--- config.mk ---
export PLATFORM = ihp-sg13g2
export DESIGN_NAME = mem_bus_arbiter
export DESIGN_NICKNAME = d
export VERILOG_FILES = /design/src/rtl/mem_bus_arbiter.sv
export SDC_FILE = /design/constraint.sdc
export NUM_CORES = 1
export LEC_CHECK = 0
export BUFFER_PORTS_ARGS = -buffer_cell sg13g2_buf_2
export CAP_MARGIN = 20
export CORE_ASPECT_RATIO = 1.4
export CORE_MARGIN = 20
export CORE_UTILIZATION = 25
export CTS_CLUSTER_DIAMETER = 200
export DETAILED_ROUTE_END_ITERATION = 12
export PLACE_DENSITY = 0.58
export SLEW_MARGIN = 20
export SYNTH_ARGS = -nofsm -noshare
export SYNTH_HDL_FRONTEND = slang
export SYNTH_SLANG_ARGS = --single-unit
export TNS_END_PERCENT = 30
--- constraint.sdc ---
create_clock -name clk -period 0.8 [get_ports clk]
set_input_delay 0 -clock clk [delete_from_list [all_inputs] [get_ports clk]]
set_output_delay 0 -clock clk [all_outputs]
set_load 0.005 [all_outputs]
--- src/rtl/mem_bus_arbiter.sv ---
// Two-port arbiter for the shared RAM1/UART bus: an instruction-fetch port and
// a data port.  Grants are combinational and are latched into a one-cycle
// access stage that drives the bus.  The data port has priority.  Defining
// MEM_BUS_ARBITER_FAIR_EN adds a run counter that lets a waiting fetch in after
// MAX_DATA_RUN back-to-back data grants.
module mem_bus_arbiter #(
    parameter int MAX_DATA_RUN = 3
) (
    input  logic        clk,
    input  logic        rst,
    input  logic        if_req,
    input  logic [15:0] if_addr,
    input  logic        mem_req,
    input  logic        mem_we,
    input  logic [15:0] mem_addr,
    input  logic [15:0] mem_wdata,
    output logic        if_gnt,
    output logic        mem_gnt,
    output logic        if_ack,
    output logic        mem_ack,
    output logic [15:0] rdata_o,
    output logic [17:0] bus_addr_o,
    output logic [15:0] bus_wdata_o,
    output logic        bus_isread_o,
    output logic        bus_iswrite_o,
    output logic        bus_is_ram1_o,
    output logic        bus_is_uart_o,
    input  logic [15:0] ram_rdata_i,
    output logic        if_stall_o,
    output logic        mem_stall_o
);

    typedef enum logic [1:0] {
        IDLE  = 2'd0,
        ACC_I = 2'd1,
        ACC_D = 2'd2
    } state_t;

    state_t      state;
    state_t      next_state;
    logic [15:0] acc_addr;
    logic [15:0] acc_wdata;
    logic        acc_write;
    logic        grant_if;
    logic        grant_mem;
    logic        acc_active;
    logic        uart_sel;

    // The run counter is 3 bits wide, so the limit must fit in it.
    if (MAX_DATA_RUN < 1 || MAX_DATA_RUN > 7) begin : g_bad_max_data_run
        $error("mem_bus_arbiter: MAX_DATA_RUN must be in 1..7");
    end

`ifdef MEM_BUS_ARBITER_FAIR_EN
    logic [2:0] data_run;
    logic       run_full;

    assign run_full = if_req && (data_run == 3'(MAX_DATA_RUN));

    // Data wins unless a fetch has already waited through a full run of data grants.
    always_comb begin
        grant_mem = !rst && mem_req && !run_full;
        grant_if  = !rst && if_req && !grant_mem;
    end

    // Count data grants made while a fetch waits; restart whenever the fetch is served or withdrawn.
    always_ff @(posedge clk) begin
        if (rst) begin
            data_run <= 3'd0;
        end else if (!if_req || grant_if) begin
            data_run <= 3'd0;
        end else if (grant_mem) begin
            data_run <= data_run + 3'd1;
        end
    end
`else
    // Strict data priority; a fetch only gets the bus when the data port is quiet.
    always_comb begin
        grant_mem = !rst && mem_req;
        grant_if  = !rst && if_req && !mem_req;
    end
`endif

    assign if_gnt      = grant_if;
    assign mem_gnt     = grant_mem;
    assign if_stall_o  = if_req && !grant_if;
    assign mem_stall_o = mem_req && !grant_mem;

    // State register for the access stage.
    always_ff @(posedge clk) begin
        if (rst) begin
            state <= IDLE;
        end else begin
            state <= next_state;
        end
    end

    // Next access is whatever was granted this cycle, regardless of the current access.
    always_comb begin
        next_state = IDLE;
        if (grant_mem) begin
            next_state = ACC_D;
        end else if (grant_if) begin
            next_state = ACC_I;
        end
    end

    // Latch the granted request; address and write data hold while idle, and a fetch leaves write data untouched.
    always_ff @(posedge clk) begin
        if (rst) begin
            acc_addr  <= 16'h0000;
            acc_wdata <= 16'h0000;
            acc_write <= 1'b0;
        end else if (grant_mem) begin
            acc_addr  <= mem_addr;
            acc_wdata <= mem_wdata;
            acc_write <= mem_we;
        end else if (grant_if) begin
            acc_addr  <= if_addr;
            acc_write <= 1'b0;
        end
    end

    // 0xBF00 and 0xBF01 differ only in bit 0, so compare the upper 15 bits.
    assign uart_sel   = (acc_addr[15:1] == 15'h5F80);
    assign acc_active = (state != IDLE);

    assign if_ack        = (state == ACC_I);
    assign mem_ack       = (state == ACC_D);
    assign bus_addr_o    = {2'b00, acc_addr};
    assign bus_wdata_o   = acc_wdata;
    assign bus_isread_o  = acc_active && !acc_write;
    assign bus_iswrite_o = acc_active && acc_write;
    assign bus_is_uart_o = acc_active && uart_sel;
    assign bus_is_ram1_o = acc_active && !uart_sel;
    assign rdata_o       = ram_rdata_i;

endmodule

Yosys cells after proc, flatten, opt, wreduce, memory -nomap -nowiden
Cells that the tools add are included. Widths: inputs -> output; s select.

Add/sub/neg operators: 0. Shift operators: 0. Multipliers: 0. Reductions and logical operators: 18. Eq/ne operators: 3. Bitwise logic cells: 0. Order comparisons: 0. Div/mod/pow operators: 0. Mux-type cells: 6.

Operator list (number): $mux 16 (2); $eq 15x15->1 const B (1); $logic_and 1x1->1 (9); $logic_not 1->1 (6); $reduce_bool 2->1 (2); $mux 1 (3); $eq 2x1->1 const B (1); $eq 2x2->1 const B (1); $mux 2 (1); $reduce_or 2->1 (1).

Word-level logic and storage cells: 32. Bits in read-only memories: 0. Memory bits (writable): 0. Output and inout port bits: 60. Memories: 0. Register bits after elaboration: 35. Input port bits: 69. Latch bits: 0.

Logic depth before layout (Yosys ltp)
Gate-level depths: netlist (run 1).

Word-level depth: 5. Depth in mapped cells: 5. Mapped depth without buffers: 3.

Worst setup path before layout (run 1)
OpenSTA, ideal clock, no wires.

Path type: reg-to-output. Start point: reg acc_addr[3]. End point: out bus_is_uart_o. Stages on the path, launching flop included: 4. Arrival time: 0.609 ns. Buffers on the path: 0. Data required time: 0.800 ns. Slack: 0.191 ns. Cells stage by stage: dfrbpq_1 nor4_2 and4_1 and3_1.

Longest elaborated chain between the ends: 2.

Ends and longest elaborated chain: start, declared (RTL line 41) `logic [15:0] acc_addr;`; start signal, assigned (RTL line 115) `acc_addr <= mem_addr;`; start signal, assigned (RTL line 119) `acc_addr <= if_addr;`; $eq 15x15->1 (RTL line 125) `assign uart_sel = (acc_addr[15:1] == 15'h5F80);`; $logic_and 1x1->1 (RTL line 134) `assign bus_is_uart_o = acc_active && uart_sel;`; end, declared (RTL line 27) `output logic bus_is_uart_o,`.

No other way between the ends.

Final worst setup path (run 1)
Ends and elaborated chain as after synthesis.

==> impl_metrics.env, run 1 <==
export IMPL_path_clk_slew_ns=0.04
export IMPL_num_rows=35
export IMPL_fmax_mhz=1050
export IMPL_dpl_worst_slack_ns=0.0370
export IMPL_hold_viol=0
export IMPL_fin_crit_sh=1.19
export IMPL_htreeDepth=3
export IMPL_cts_root_buf="buf_4"
export IMPL_critPathSlowestCell="and4_2"
export IMPL_numClockSinks=35
export IMPL_final_nets=451
export IMPL_synthCells=206
export IMPL_die_width_um=139
export IMPL_rsz0062_at_grt="yes"
export IMPL_cp_data_arrival_time_ns=0.95
export IMPL_num_antenna_cells=0
export IMPL_ys_warn_count=1
export IMPL_grt_ovfl_total=0
export IMPL_firstDrtPassIters=4
export IMPL_power_total_w=0.00397
export IMPL_start_util=0.263
export IMPL_hold_class="in -> out"
export IMPL_finalSetupViolCount=2
export IMPL_ys_seq_elements=35
export IMPL_finalNonFillerCells=385
export IMPL_routed_via_density=4.64
export IMPL_io_pins=129
export IMPL_area_delta_synth_final_pct=52.6
export IMPL_grt_pass1_vias=1934
export IMPL_drv_fanout=0
export IMPL_finalMaxSlewViolations=0
export IMPL_slew_headroom=0.931
export IMPL_total_leakage_power_nw=521
export IMPL_dp_cells=336
export IMPL_drc=0
export IMPL_synth_seq_area_share=0.501
export IMPL_layout_common_cells="99 x buf_2, 35 x tiehi, 34 x dlygate4sd3_1"
export IMPL_synth_largest_area_cell="dfrbpq_1"
export IMPL_taps=0
export IMPL_cp_slowest_stage_delay_ns=0.21
export IMPL_max_vdd_ir_drop_mv=9.63
export IMPL_coreArea_um2=13000
export IMPL_outcome="finished with violations"
export IMPL_port_buffers=94
export IMPL_clk_path_buf_depth=2
export IMPL_min_period_ns=0.950
export IMPL_clk_latency_ns=0.22
export IMPL_finalSetupTns_ns=-0.267
export IMPL_start_kind="flip-flop"
export IMPL_die_y_um=178
export IMPL_dpl_hpwl_mm=6.88
export IMPL_dr_wl_metal4_um=70
export IMPL_avgSynthCellArea_um2=16.6
export IMPL_route_metal3_wl_mm=3.97
export IMPL_cp_end_kind="output port"
export IMPL_max_cap_violations=0
export IMPL_antenna_found_initial=0
export IMPL_cp_num_buf_inv=1
export IMPL_grt_pass1_wl_mm=12.9
export IMPL_crit_type="reg -> out"
export IMPL_cp_required_ns=0.80
export IMPL_grt_max_degree=9
export IMPL_tightest_slew_ns=0.173
export IMPL_synth_top_cell_area_share=0.501
export IMPL_numCtsBuffers=9
export IMPL_synthTopCellsByArea="dfrbpq_1 50%, mux2_1 8.0%, nor2b_1 5.8%, a21oi_1 4.5%, nand2b_1 4.5%"
export IMPL_drt_wl_total_mm=8.55
export IMPL_antenna_left=0
export IMPL_synth_distinct_cells=26
export IMPL_path_cells="nor4_2 -> and4_2 -> and3_1 -> buf_2"
export IMPL_fin_skew_ns=0
export IMPL_die_area_um2=24800
export IMPL_drt_initial_drc_count=37
export IMPL_setup_ws_ns=-0.150
export IMPL_synth_area_um2=3420
export IMPL_final_common_cell="buf_2"
export IMPL_violations="setup timing"
export IMPL_drive_gt1_frac=0.317
export IMPL_vias=1786
export IMPL_tritoncts="built"
export IMPL_routedWlPerCell_um=22.2
export IMPL_powerDensity_nw_per_um2=760
export IMPL_gp_congestion=0.533
export IMPL_crit_fanout=2
export IMPL_grtUsageTotal=0.0488
export IMPL_wl_metal2_mm=4.51
export IMPL_critPathTopFamily="simple AND/OR/NAND/NOR gates"
-- through the flow --
stage	cell area, µm²	hold WS (ns)	util
after floorplan	3670	0.0535	-
after global placement	4470	0.0000202	0.344
after detailed placement	4470	0.0000202	0.344
after CTS	5210	0.0000202	0.400
after global routing	5220	0.0000356	0.401
final	5220	0.00000378	0.401
-- layout make-up --
class,instances,area (µm²)
Multi-Input combinational cell,136,1370
Sequential cell,35,1720
Clock buffer,9,131
Tie cell,37,269
Fill cell,835,7800
Clock inverter,5,27.2
Inverter,1,5.44
Timing Repair Buffer,162,1700
-- metal layers --
layer / global-route usage / share of wire
Metal3: 0.0799 / 0.46
Metal2: 0.120 / 0.53
Metal4: 0.000382 / 0.0082
Metal5: 0 / 0
-- repair_timing --
action | CTS | global route
pin swaps | 3 | 4
setup buffers | 1 | 0
resized for setup | 4 | 4
endpoints found under the hold margin | 34 | 0
hold buffers | 34 | 0
endpoints found under the setup margin | 2 | 2
-- final timing paths --
kind | from | endpoint | slack (ns) | depth (start not counted)
setup / recovery | acc_addr[3] | bus_is_uart_o | -0.15 | 4
hold / removal | ram_rdata_i[10] | rdata_o[10] | 0.000004 | 0
setup reg to reg | acc_addr[3] | acc_addr[3] | 0.09 | 5
hold reg to reg | bus_wdata_o[4] | bus_wdata_o[4] | 0.30 | 2
-- power breakdown --
part / total, W / internal (W) / switching, W
Sequential: 0.00253 / 0.00249 / 0.0000418
Combinational: 0.000587 / 0.000369 / 0.000217
Clock: 0.000853 / 0.000430 / 0.000422
-- synthesized netlist by cell type, drive strengths merged --
cell type	instances
dfrbpq	35
buf	32
nor2b	22
nor2	21
a21oi	17
nand2b	17
mux2	16
nand2	16
nor3	16
and2	4
nor4	2
a22oi	1
and3	1
and4	1
inv	1
nand3	1
or2	1
tiehi	1
tielo	1
-- flip-flops by register name, summed over array words and instances (netlist names) --
name,count
acc_addr,16
bus_wdata_o,16
state,2
acc_write,1
-- logic make-up (layout without fill, tap and decap cells) --
| logic type | count (synthesis) | in the layout | synth area share |
|---|---|---|---|
| other | 2 | 37 | 0.00424 |
| buffers and inverters | 33 | 177 | 0.0997 |
| muxes | 16 | 16 | 0.0854 |
| and+or+nand+nor | 102 | 102 | 0.261 |
| AOI/OAI and AO/OA | 18 | 18 | 0.0483 |
| DFF | 35 | 35 | 0.501 |
Power figures use the tool's default switching activity.
==> inputs of run 2 (changes only) <==
- CAP_MARGIN: 20 -> 40
- CELL_PAD_IN_SITES_DETAIL_PLACEMENT: not set -> 1
- CELL_PAD_IN_SITES_GLOBAL_PLACEMENT: not set -> 2
- CTS_CLUSTER_DIAMETER: 200 -> not set
- PLACE_DENSITY: 0.58 -> 0.86
==> run 2 against run 1 <==
  * The run still ends with setup timing unresolved
  * Hold slack hardly changed
  * Die area stayed put
  * Non-clock buffer count is 11 lower
  * Global-route usage is 0.32 points higher
  * Clock-buffer cell count stayed put
  * Clock skew stayed put
  * Clock power is 0.9% higher
  * Sequential power hardly changed
  * Routed wire length is 8.0% higher
  * Critical path depth stayed put
  * Critical path type unchanged
  * Largest cell class unchanged
  * Highest routed layer is now Metal3
==> impl_metrics.env, run 2 (synthesis results as in run 1) <==
export IMPL_grt_ovfl_total=0
export IMPL_area_delta_synth_final_pct=49.9
export IMPL_fillerInstances=951
export IMPL_internal_power_w=0.00327
export IMPL_hold_viol=0
export IMPL_drc=0
export IMPL_swShare=0.175
export IMPL_routed_via_density=4.56
export IMPL_htreeDepth=3
export IMPL_total_leakage_power_nw=490
export IMPL_cp_num_buf_inv=1
export IMPL_die_width_um=139
export IMPL_finalSetupViolCount=2
export IMPL_numClockSinks=35
export IMPL_die_area_um2=24800
export IMPL_cts_setup_buffers=0
export IMPL_die_y_um=178
export IMPL_gp_congestion=0.536
export IMPL_max_cap_violations=0
export IMPL_drt_initial_drc_count=37
export IMPL_grt_pass1_vias=1914
export IMPL_dpl_worst_slack_ns=0.00964
export IMPL_drt_wl_total_mm=9.24
export IMPL_antenna_left=0
export IMPL_num_antenna_cells=0
export IMPL_crit_type="reg -> out"
export IMPL_dpl_hpwl_mm=7.36
export IMPL_hold_class="in -> out"
export IMPL_route_metal3_wl_mm=4.07
export IMPL_finalMaxSlewViolations=0
export IMPL_p_sw_w=0.000695
export IMPL_layout_common_cells="101 x buf_2, 35 x tiehi, 33 x dfrbpq_1, 33 x dlygate4sd3_1, 21 x nor2b_1"
export IMPL_vias=1707
export IMPL_rsz0062_at_grt="yes"
export IMPL_power_frac_seq=0.636
export IMPL_grt_max_degree=9
export IMPL_combPwrFrac=0.147
export IMPL_cp_end_kind="output port"
export IMPL_path_clk_slew_ns=0.04
export IMPL_taps=0
export IMPL_final_nets=440
export IMPL_fin_crit_sh=1.23
export IMPL_final_common_cell="buf_2"
export IMPL_num_rows=35
export IMPL_outcome="finished with violations"
export IMPL_max_vdd_ir_drop_mv=6.04
export IMPL_rrSetupSlack_ns=0.16
export IMPL_coreArea_um2=13000
export IMPL_fin_skew_ns=0
export IMPL_finalNonFillerCells=374
export IMPL_cts_root_buf="buf_4"
export IMPL_firstDrtPassIters=3
export IMPL_slew_headroom=0.925
export IMPL_fmax_mhz=1020
export IMPL_start_util=0.263
export IMPL_cp_required_ns=0.80
export IMPL_tightest_slew_ns=0.189
export IMPL_cp_slowest_stage_delay_ns=0.22
export IMPL_numCtsBuffers=9
export IMPL_cp_data_arrival_time_ns=0.98
export IMPL_clk_path_buf_depth=2
export IMPL_grtUsageTotal=0.0520
export IMPL_routedWlPerCell_um=24.7
export IMPL_start_kind="flip-flop"
export IMPL_critPathTopFamily="simple AND/OR/NAND/NOR gates"
export IMPL_dp_cells=327
export IMPL_io_pins=129
export IMPL_dr_wl_metal4_um=0
export IMPL_powerDensity_nw_per_um2=774
export IMPL_path_cells="nor4_2 -> and4_2 -> and3_1 -> buf_2"
export IMPL_setup_ws_ns=-0.181
export IMPL_grt_pass1_wl_mm=13.6
export IMPL_crit_fanout=2
export IMPL_port_buffers=94
export IMPL_drv_fanout=0
export IMPL_clk_latency_ns=0.22
export IMPL_pwr_share_clk=0.217
export IMPL_wl_metal2_mm=5.17
export IMPL_violations="setup timing"
export IMPL_tritoncts="built"
export IMPL_min_period_ns=0.981
export IMPL_drive_gt1_frac=0.324
export IMPL_critPathSlowestCell="and4_2"
export IMPL_antenna_found_initial=0
run 2: changes by cell type in the layout (fill, tap and decap cells not counted), sizes merged:
cell / before / now
dlygate4sd3: 34 / 33
buf: 137 / 127
run 2: through the flow:
step                      power, W   util  hold slack [ns]  TNS (ns)  cell area, µm²
after floorplan            0.00282      -           0.0535         0            3670
after global placement     0.00302  0.339        0.0000202         0            4410
after detailed placement   0.00303  0.339        0.0000202         0            4410
after CTS                  0.00401  0.392        0.0000202    -0.391            5110
final                      0.00397  0.394       0.00000379    -0.323            5130
after global routing       0.00416  0.394        0.0000466    -0.521            5130
run 2: power groups by stage:
stage / sequential, W / combinational (W) / clock [W]
2_1_floorplan: 0.00254 / 0.000274 / 0
3_3_place_gp: 0.00254 / 0.000479 / 0
3_5_place_dp: 0.00255 / 0.000485 / 0
4_1_cts: 0.00252 / 0.000586 / 0.000906
5_1_grt: 0.00253 / 0.000647 / 0.000983
6_report: 0.00252 / 0.000583 / 0.000861
run 2: routing by layer:
layer   track usage  vias up  share of wire
Metal1            -      976              -
Metal2        0.132      731           0.56
Metal3       0.0820        0           0.44
Metal4     0.000191        0              0
Metal5            0        -              0
run 2: final cells by class:
cell class	count	area [µm²]	area share
multi-input cells	136	1370	0.266
clock buffers	9	131	0.0255
clock inverters	5	27.2	0.00531
repair buffers	151	1610	0.314
inverters	1	5.44	0.00106
flip-flops and latches	35	1720	0.335
tie cells	37	269	0.0524
run 2: worst paths after layout:
path | from | end | depth (start not counted)
max | acc_addr[14] | bus_is_uart_o | 4
min | ram_rdata_i[6] | rdata_o[6] | 0
max reg2reg | acc_addr[4] | acc_addr[4] | 4
min reg2reg | bus_wdata_o[3] | bus_wdata_o[3] | 2
run 2: timing repair:
action,CTS,global route
cloned,0,0
setup endpoints to repair,2,2
endpoints found under the hold margin,33,0
hold buffers,33,0
pin swaps,3,0
resized for setup,1,4
==> inputs of run 3 (changes only) <==
- CTS_BUF_LIST: not set -> sg13g2_buf_16
==> run 3 against run 2 <==
  * Critical path depth did not move
  * Largest power group unchanged
  * Non-clock buffer count fell by 31
  * Clock-buffer cell count did not move
  * Utilization fell by 1.7 points
  * Flip-flop and latch count did not move
  * The flow still finishes with violations (setup timing)
  * Power rose by 34%
  * Clock power rose to 2.7 times the previous value
  * Final area fell by 4.4%
  * Critical path type unchanged
  * Maximum frequency rose by 8.8%
==> impl_metrics.env, run 3 (synthesis results as in run 1) <==
export IMPL_io_pins=129
export IMPL_tightest_slew_ns=0.185
export IMPL_violations="setup timing"
export IMPL_grt_ovfl_total=0
export IMPL_r2r_end="acc_addr[14]"
export IMPL_fin_area_um2=4900
export IMPL_cp_end_kind="output port"
export IMPL_max_cap_violations=0
export IMPL_fin_crit_sh=1.13
export IMPL_antenna_left=0
export IMPL_cts_root_buf="buf_16"
export IMPL_num_antenna_cells=0
export IMPL_crit_type="reg -> out"
export IMPL_dr_wl_metal4_um=5
export IMPL_grt_max_degree=9
export IMPL_final_common_cell="buf_2"
export IMPL_finalMaxSlewViolations=0
export IMPL_min_period_ns=0.902
export IMPL_routed_via_density=4.77
export IMPL_wl_metal2_mm=4.87
export IMPL_outcome="finished with violations"
export IMPL_max_vdd_ir_drop_mv=12.8
export IMPL_dpl_worst_slack_ns=0.00964
export IMPL_drt_wl_total_mm=8.85
export IMPL_hold_viol=0
export IMPL_clk_latency_ns=0.16
export IMPL_vias=1635
export IMPL_fillerInstances=958
export IMPL_routedWlPerCell_um=25.8
export IMPL_crit_fanout=2
export IMPL_start_util=0.263
export IMPL_multi_input_area_um2=1370
export IMPL_drt_initial_drc_count=30
export IMPL_fmax_mhz=1110
export IMPL_htreeDepth=3
export IMPL_cp_required_ns=0.80
export IMPL_clk_path_buf_depth=2
export IMPL_layout_common_cells="101 x buf_2, 35 x tiehi, 32 x dfrbpq_1"
export IMPL_drive_gt1_frac=0.356
export IMPL_die_width_um=139
export IMPL_die_y_um=178
export IMPL_die_area_um2=24800
export IMPL_drc=0
export IMPL_hold_class="in -> out"
export IMPL_grt_pass1_vias=1788
export IMPL_start_kind="flip-flop"
export IMPL_coreArea_um2=13000
export IMPL_dp_cells=327
export IMPL_port_buffers=94
export IMPL_finalSetupViolCount=2
export IMPL_grtUsageTotal=0.0506
export IMPL_area_delta_synth_final_pct=43.3
export IMPL_total_leakage_power_nw=504
export IMPL_dpl_hpwl_mm=7.36
export IMPL_whs_path_depth=0
export IMPL_seq_area_um2=1720
export IMPL_antenna_found_initial=0
export IMPL_powerDensity_nw_per_um2=1080
export IMPL_cp_data_arrival_time_ns=0.90
export IMPL_drv_fanout=0
export IMPL_rsz0062_at_grt="yes"
export IMPL_fin_skew_ns=0
export IMPL_taps=0
export IMPL_hp_start="ram_rdata_i[6]"
export IMPL_route_metal3_wl_mm=3.97
export IMPL_path_clk_slew_ns=0.02
export IMPL_slew_headroom=0.926
export IMPL_numClockSinks=35
export IMPL_power_total_w=0.00531
export IMPL_firstDrtPassIters=4
export IMPL_dpl_cell_area_um2=4410
export IMPL_ff2ff_path_depth=4
export IMPL_final_nets=409
export IMPL_min_to="rdata_o[6]"
export IMPL_setup_ws_ns=-0.102
export IMPL_grt_pass1_wl_mm=13.1
export IMPL_numCtsBuffers=9
export IMPL_tritoncts="built"
export IMPL_reg2reg_from="acc_addr[14]"
export IMPL_finalNonFillerCells=343
export IMPL_num_rows=35
export IMPL_gp_congestion=0.536
export IMPL_rrSetupSlack_ns=0.17
[run 3: changes by cell type in the layout (fill, tap and decap cells not counted), sizes merged]
| cell | delta |
|---|---|
| dlygate4sd3 | -31 |
[run 3: report_power, final]
| group | switching [W] | internal, W | total [W] |
|---|---|---|---|
| registers | 0.0000427 | 0.00249 | 0.00254 |
| logic | 0.000207 | 0.000279 | 0.000487 |
| clock network | 0.000638 | 0.00165 | 0.00229 |
[run 3: how the worst max path moves through the flow]
stage                startpoint            end  slack [ns]  cells past startpoint
global route        acc_addr[3]  bus_is_uart_o       -0.18                      4
floorplan           acc_addr[3]  bus_is_uart_o        0.19                      3
detailed placement  acc_addr[3]  bus_is_uart_o        0.01                      4
global placement    acc_addr[3]  bus_is_uart_o        0.05                      4
finish              acc_addr[3]  bus_is_uart_o       -0.10                      4
CTS                 acc_addr[3]  bus_is_uart_o       -0.14                      4
[run 3: repair_timing]
item,in CTS,in global routing
gates resized for setup,2,4
setup buffers,0,0
pin swaps,3,0
setup endpoints to repair,2,2
hold buffers,2,0
endpoints found under the hold margin,2,0
[run 3: cell type report]
cell class / instances / share of cell area
sequential: 35 / 0.351
inverter: 1 / 0.00111
clock buffer: 9 / 0.0833
tie: 37 / 0.0548
multi-input combinational: 136 / 0.279
timing repair buffer: 120 / 0.225
clock inverter: 5 / 0.00555
[run 3: worst max-delay path, cell delays in order, from the launching register on]
cell and delay [ns]:
dfrbpq_2 0.18, nor4_2 0.15, and4_2 0.21, and3_1 0.12
buf_2 0.08
[run 3: metrics by stage]
| stage | TNS (ns) | util | hold WS (ns) |
|---|---|---|---|
| after floorplan | 0 | - | 0.0535 |
| after global placement | 0 | 0.339 | 0.0000202 |
| after detailed placement | 0 | 0.339 | 0.0000202 |
| final | -0.163 | 0.376 | 0.00000379 |
| after global routing | -0.320 | 0.376 | 0.0000466 |
| after CTS | -0.251 | 0.375 | 0.0000202 |
[run 3: per-layer routing]
metal,up-vias,share of wire,track usage
Metal3,4,0.45,0.0793
Metal2,715,0.55,0.129
Metal4,0,0.00057,0.000191
Metal1,916,-,-
Metal5,-,0,0
